**src/rtl/i2s_delay_sum_beamformer.sv**
```systemverilog
// Master-mode multi-line I2S receiver with a per-channel frame history and a
// delay-and-sum beam output produced once per frame.
module i2s_delay_sum_beamformer #(
  parameter int NUM_LINES   = 2,
  parameter int SAMPLE_BITS = 16,
  parameter int SLOT_BITS   = 32,
  parameter int MAX_DELAY   = 8,
  localparam int CH         = 2 * NUM_LINES,
  localparam int DELAY_BITS = $clog2(MAX_DELAY),
  localparam int CH_BITS    = (CH > 2) ? $clog2(CH) : 1,
  localparam int OUT_BITS   = SAMPLE_BITS + $clog2(CH)
) (
  input  logic                  clk,
  input  logic                  rst_n,
  input  logic [NUM_LINES-1:0]  i2s_sd,
  output logic                  i2s_ws,
  input  logic                  cfg_we,
  input  logic [CH_BITS-1:0]    cfg_ch,
  input  logic [DELAY_BITS-1:0] cfg_delay,
  output logic [OUT_BITS-1:0]   out_sample,
  output logic                  out_valid
);

  localparam int FRAME_BITS = 2 * SLOT_BITS;
  localparam int CNT_BITS   = $clog2(FRAME_BITS);
  localparam int FILL_BITS  = DELAY_BITS + 1;

  typedef enum logic [1:0] {IDLE, WRITE, ACCUM, OUT} state_t;

  state_t                        state;
  logic [CNT_BITS-1:0]           bit_cnt, bit_cnt_nxt, slot_pos;
  logic                          in_right, capture, frame_end;
  logic [SAMPLE_BITS-1:0]        sh_l [NUM_LINES];
  logic [SAMPLE_BITS-1:0]        sh_r [NUM_LINES];
  logic [SAMPLE_BITS-1:0]        hist [MAX_DELAY][CH];
  logic [DELAY_BITS-1:0]         pend [CH];
  logic [DELAY_BITS-1:0]         act  [CH];
  logic [DELAY_BITS-1:0]         wr_ptr, rd_ptr;
  logic [FILL_BITS-1:0]          fill;
  logic [CH_BITS-1:0]            ch_idx;
  logic [SAMPLE_BITS-1:0]        sample;
  logic signed [OUT_BITS-1:0]    acc, term, sum;
  logic                          cfg_ch_ok;

  if (CH == (1 << CH_BITS)) begin : g_ch_full
    assign cfg_ch_ok = 1'b1;
  end else begin : g_ch_part
    assign cfg_ch_ok = (cfg_ch < CH_BITS'(CH));
  end

  always_comb begin
    frame_end   = (bit_cnt == CNT_BITS'(FRAME_BITS - 1));
    bit_cnt_nxt = frame_end ? '0 : bit_cnt + CNT_BITS'(1);
    in_right    = (bit_cnt >= CNT_BITS'(SLOT_BITS));
    slot_pos    = in_right ? bit_cnt - CNT_BITS'(SLOT_BITS) : bit_cnt;
    capture     = (slot_pos >= CNT_BITS'(1)) && (slot_pos <= CNT_BITS'(SAMPLE_BITS));
    // wr_ptr has already advanced past the slot written this frame
    rd_ptr      = wr_ptr - DELAY_BITS'(1) - act[ch_idx];
    sample      = hist[rd_ptr][ch_idx];
    term        = ({1'b0, act[ch_idx]} < fill)
                  ? {{(OUT_BITS - SAMPLE_BITS){sample[SAMPLE_BITS-1]}}, sample}
                  : '0;
    sum         = ((ch_idx == '0) ? '0 : acc) + term;
  end

  always_ff @(posedge clk or negedge rst_n) begin
    if (!rst_n) begin
      bit_cnt    <= '0;
      i2s_ws     <= 1'b0;
      state      <= IDLE;
      wr_ptr     <= '0;
      fill       <= '0;
      ch_idx     <= '0;
      acc        <= '0;
      out_sample <= '0;
      out_valid  <= 1'b0;
      for (int unsigned i = 0; i < CH; i++) begin
        pend[i] <= '0;
        act[i]  <= '0;
      end
      for (int unsigned k = 0; k < NUM_LINES; k++) begin
        sh_l[k] <= '0;
        sh_r[k] <= '0;
      end
    end else begin
      bit_cnt   <= bit_cnt_nxt;
      i2s_ws    <= (bit_cnt_nxt >= CNT_BITS'(SLOT_BITS));
      out_valid <= 1'b0;
      if (capture) begin
        for (int unsigned k = 0; k < NUM_LINES; k++) begin
          if (in_right) sh_r[k] <= {sh_r[k][SAMPLE_BITS-2:0], i2s_sd[k]};
          else          sh_l[k] <= {sh_l[k][SAMPLE_BITS-2:0], i2s_sd[k]};
        end
      end
      if (cfg_we && cfg_ch_ok) pend[cfg_ch] <= cfg_delay;
      case (state)
        IDLE: if (frame_end) state <= WRITE;
        WRITE: begin
          for (int unsigned i = 0; i < CH; i++) act[i] <= pend[i];
          if (fill != FILL_BITS'(MAX_DELAY)) fill <= fill + FILL_BITS'(1);
          wr_ptr <= wr_ptr + DELAY_BITS'(1);
          ch_idx <= '0;
          state  <= ACCUM;
        end
        ACCUM: begin
          acc    <= sum;
          ch_idx <= ch_idx + CH_BITS'(1);
          // the final sum goes straight to the output so out_valid lands in OUT
          if (ch_idx == CH_BITS'(CH - 1)) begin
            out_sample <= sum;
            out_valid  <= 1'b1;
            state      <= OUT;
          end
        end
        OUT:     state <= IDLE;
        default: state <= IDLE;
      endcase
    end
  end

  always_ff @(posedge clk) begin
    if (state == WRITE) begin
      for (int unsigned k = 0; k < NUM_LINES; k++) begin
        hist[wr_ptr][2*k]   <= sh_l[k];
        hist[wr_ptr][2*k+1] <= sh_r[k];
      end
    end
  end

endmodule
```
**config.mk**
```make
export PLATFORM = ihp-sg13g2
export DESIGN_NAME = i2s_delay_sum_beamformer
export DESIGN_NICKNAME = d
export VERILOG_FILES = /design/src/rtl/i2s_delay_sum_beamformer.sv
export SDC_FILE = /design/constraint.sdc
export NUM_CORES = 1
export LEC_CHECK = 0
export ABC_AREA = 1
export BUFFER_PORTS_ARGS = -buffer_cell sg13g2_buf_2
export CAP_MARGIN = 25
export CORE_ASPECT_RATIO = 0.6
export CORE_UTILIZATION = 35
export DETAILED_ROUTE_END_ITERATION = 6
export GPL_TIMING_DRIVEN = 0
export SLEW_MARGIN = 25
export SYNTH_ARGS = -nofsm -noshare
export SYNTH_HDL_FRONTEND = slang
export SYNTH_SLANG_ARGS = --single-unit
```
**constraint.sdc**
```tcl
create_clock -name clk -period 3.5 [get_ports clk]
set_clock_uncertainty 0.15 [all_clocks]
set_input_delay 0.525 -clock clk [delete_from_list [all_inputs] [get_ports clk]]
set_output_delay 0.525 -clock clk [all_outputs]
set_load 0.1 [all_outputs]
```
==> impl_results.md <==
* Required @ worst endpoint at 3580 ps
* Overflow after GRT at 0
* Antenna violations before repair at 0
* Synth Warn # at 1
* Max cap viols at 0
* Post-Synthesis Cells at 3608
* Post-synthesis sequential area ratio at 0.549
* TritonCTS Buffers at 99
* Seq pwr share at 0.579
* Max Fanout on Critical Path at 6
* CP endpoint kind: flip-flop
* IO buf count at 29
* Syn Std Cell Area at 0.0583 sq mm
* WS Path Type: flip-flop to flip-flop
* Final RePlAce weighted congestion at 0.478
* Vias in the first global route at 29072
* Placed cell areas at 0.0643 sq mm
* Total track usage at 0.120
* Worst setup SP type: flip-flop
* Non-Filler Instances at 4719
* Longest Clk Path Bufs at 3
* P_int at 14.9 mW
* # setup viols final at 24
* Max incr delay on CP at 230 ps
* WHS Path Cells at 1
* Root Driver: buf_16
* DRT Pass-1 Iters at 5
* Starting DRC count in detailed routing at 2368
* DP Cell Count at 4419
* Clock network fraction of design power at 0.408
* Yosys cell types at 33
* Hold Startpoint: state[0]
* Post-synth top area share at 0.549
* Slew Limit Fails at 0
* Die ar. at 0.197 sq mm
* # DRC at 0
* Tapcell count at 0
* Detailed placement HPWL at 145000 um
* Yosys top cell by area: dfrbpq_1
* Die Wd at 562 um
* Comb power frac at 0.013
* Final period util at 1.19
* Layout overhead on the synthesized area at 26.9%
* Leakage at 6210 nW
* Worst Tran Pin Value at 629 ps
* Failing checks: max-fanout violations, negative setup slack
* FF-to-FF End: acc[17]
* Yosys reg bits at 654
* Pins over their fanout limit at 1
* Worst-case reg-to-reg path depth at 43
* WL final at 187000 um
* Leading post-synthesis cells by cell area: dfrbpq_1 (55%), o21ai_1 (12%), nand2_1 (8.2%), a21oi_1 (3.7%), nand3_1 (3.6%)
* Total number of vias at 29423
* Clock slew at reported path FFs at 30 ps
* Pwr per Cell Area at 237 mW/mm^2
* Final ANT Viol Nets at 0
* Die Height at 351 um
* Drt wl/cell at 39.7 um
* Flop-to-flop setup slack at -670 ps
* Starting Density at 0.353
* Hold_ws at 125 ps
* CTS tree: done
* CP arrival at 4250 ps
* Switching share of power at 0.153
* Layout cell share with drive strength beyond 1 at 0.107
* Fin area at 0.0740 sq mm
* CP max-delay cell: o21ai_1
* Fmax achieved at 240 MHz
* Mean Syn Cell Area at 16.2 sq um
* First-pass GRT wire length at 256000 um
* Total power draw at 17.6 mW
* Clk sink count at 654
* Sw Pwr at 2.69 mW
* Final core utilization at 0.448
* RSZ-0062 raised after global routing: true
* Final Worst Setup Slack at -672 ps
* Final Critical Period at 4170 ps
* Core outline area at 0.165 sq mm
* H-tree depth at 4
* Layout net count at 4716
* Worst R2R Start: ch_idx[0]
* Relative slew slack at 0.749
* Largest net degree at the start of global routing at 17
* Status: complete, but fails checks
* Setup TNS at -10350 ps
* Row Count at 83
* Clock latency on the worst-skew pair at 360 ps
* Worst VDD drop at 7.40 mV
* Pre-CTS setup slack at -4300 ps
* Path type of the worst min-delay path: flip-flop to flip-flop
* Ports at 30
* Hold endpoint: state[0]
* Final Hold Viols at 0
* CP most frequent cell: buf_16
* DR vias/cell at 6.24
* Ant diodes at 0
==> routing by layer <==
| layer | global-route usage | vias up | routed length [um] |
|---|---|---|---|
| Metal1 | - | 14031 | - |
| Metal2 | 0.210 | 13843 | 68900 |
| Metal3 | 0.247 | 1352 | 105000 |
| Metal4 | 0.00738 | 197 | 9710 |
| Metal5 | 0.00738 | - | 4190 |
==> how the worst max path moves through the flow <==
stage	startpoint	endpoint	slack, ps	cells after the start
finish	ch_idx[0]	acc[17]	-670	43
global placement	ch_idx[0]	out_sample[17]	-520	30
floorplan	ch_idx[0]	out_sample[17]	490	35
global route	ch_idx[0]	acc[17]	-900	45
CTS	ch_idx[0]	acc[17]	-710	46
detailed placement	ch_idx[0]	acc[17]	-4300	45
==> cells by family after synthesis <==
kind of cell           share of synthesized area
AND/OR/NAND/NOR                            0.181
AO/OA/AOI/OAI                              0.157
flip-flops                                 0.549
buffers and inverters                      0.100
XOR/XNOR                                 0.00896
multiplexers                             0.00311
other                                   0.000124
==> power by group through the flow <==
| stage | logic [mW] | registers, mW | clock network, mW |
|---|---|---|---|
| after floorplan | 0.139 | 10.2 | 0 |
| after global routing | 0.263 | 10.2 | 7.36 |
| after global placement | 0.202 | 10.3 | 0 |
| after detailed placement | 0.217 | 10.3 | 0 |
| final | 0.237 | 10.2 | 7.16 |
| after CTS | 0.219 | 10.2 | 7.08 |
==> flip-flops by register name, indices dropped and copies added, names as in the netlist <==
signal and cells:
acc 18, act 12, hist 512, out_valid 1
out_sample 18, fill 4, sh_r 32, wr_ptr 3
ch_idx 2, bit_cnt 6, state 2, pend 12
sh_l 32
==> cells in the mapped netlist <==
| master | number |
|---|---|
| nand3b_1 | 13 |
| inv_8 | 1 |
| buf_4 | 18 |
| nand2_1 | 660 |
| inv_1 | 287 |
| inv_2 | 5 |
| nand2b_2 | 4 |
| nand2_2 | 49 |
| o21ai_1 | 760 |
| xor2_1 | 11 |
| mux2_1 | 10 |
| buf_8 | 52 |
| tiehi | 1 |
| a21oi_2 | 2 |
| xnor2_1 | 25 |
| nor2b_1 | 15 |
| nor2_2 | 5 |
| nor2b_2 | 1 |
| a21o_1 | 1 |
| and2_1 | 1 |
| a22oi_1 | 3 |
| buf_2 | 17 |
| nand3_1 | 230 |
| nand4_1 | 1 |
| dfrbpq_1 | 654 |
| nor2_1 | 95 |
| nor3_1 | 76 |
| buf_16 | 24 |
| buf_1 | 203 |
| nand2b_1 | 136 |
| nor3_2 | 7 |
| a21oi_1 | 239 |
| inv_4 | 2 |
==> placed cells by master (no fill, tap or decap) <==
| cell type | n |
|---|---|
| a21oi_2 | 6 |
| buf_2 | 84 |
| nand4_1 | 1 |
| inv_8 | 1 |
| dfrbpq_1 | 652 |
| nand2b_1 | 133 |
| nor2_2 | 14 |
| nand3b_1 | 13 |
| xor2_1 | 11 |
| and2_1 | 1 |
| nand3_1 | 230 |
| buf_4 | 43 |
| inv_1 | 285 |
| tiehi | 512 |
| nand2b_2 | 7 |
| dfrbpq_2 | 2 |
| nor2b_2 | 1 |
| a22oi_1 | 3 |
| nand2_1 | 652 |
| mux2_1 | 10 |
| inv_2 | 7 |
| nand2_2 | 57 |
| nor3_2 | 15 |
| inv_4 | 3 |
| a21oi_1 | 235 |
| buf_16 | 211 |
| a21o_1 | 1 |
| nor2b_1 | 15 |
| o21ai_1 | 760 |
| xnor2_1 | 25 |
| buf_1 | 522 |
| nor2_1 | 86 |
| buf_8 | 53 |
| nor3_1 | 68 |
==> layout make-up <==
cell class | instances | area, sq um
sequential | 654 | 32000
inverter | 295 | 1650
clock inverter | 1 | 7.26
fill | 9716 | 91200
clock buffer | 113 | 5130
multi-input combinational | 2344 | 20600
tie | 512 | 3720
buffer | 310 | 4770
timing repair buffer | 490 | 6100
==> worst max-delay path, delay by kind of cell (launching register included) <==
family	cells	cell delay (ps)
buffers and inverters	20	1530
flip-flops	1	200
AO/OA/AOI/OAI	3	400
AND/OR/NAND/NOR	18	1440
XOR/XNOR	2	310
==> repair_timing <==
item                       CTS  global route
hold buffers                 0             0
setup buffers              168            65
pin swaps                   68            82
setup endpoints to repair   36            30
resized for setup          321            73
Power figures use the tool's default switching activity.
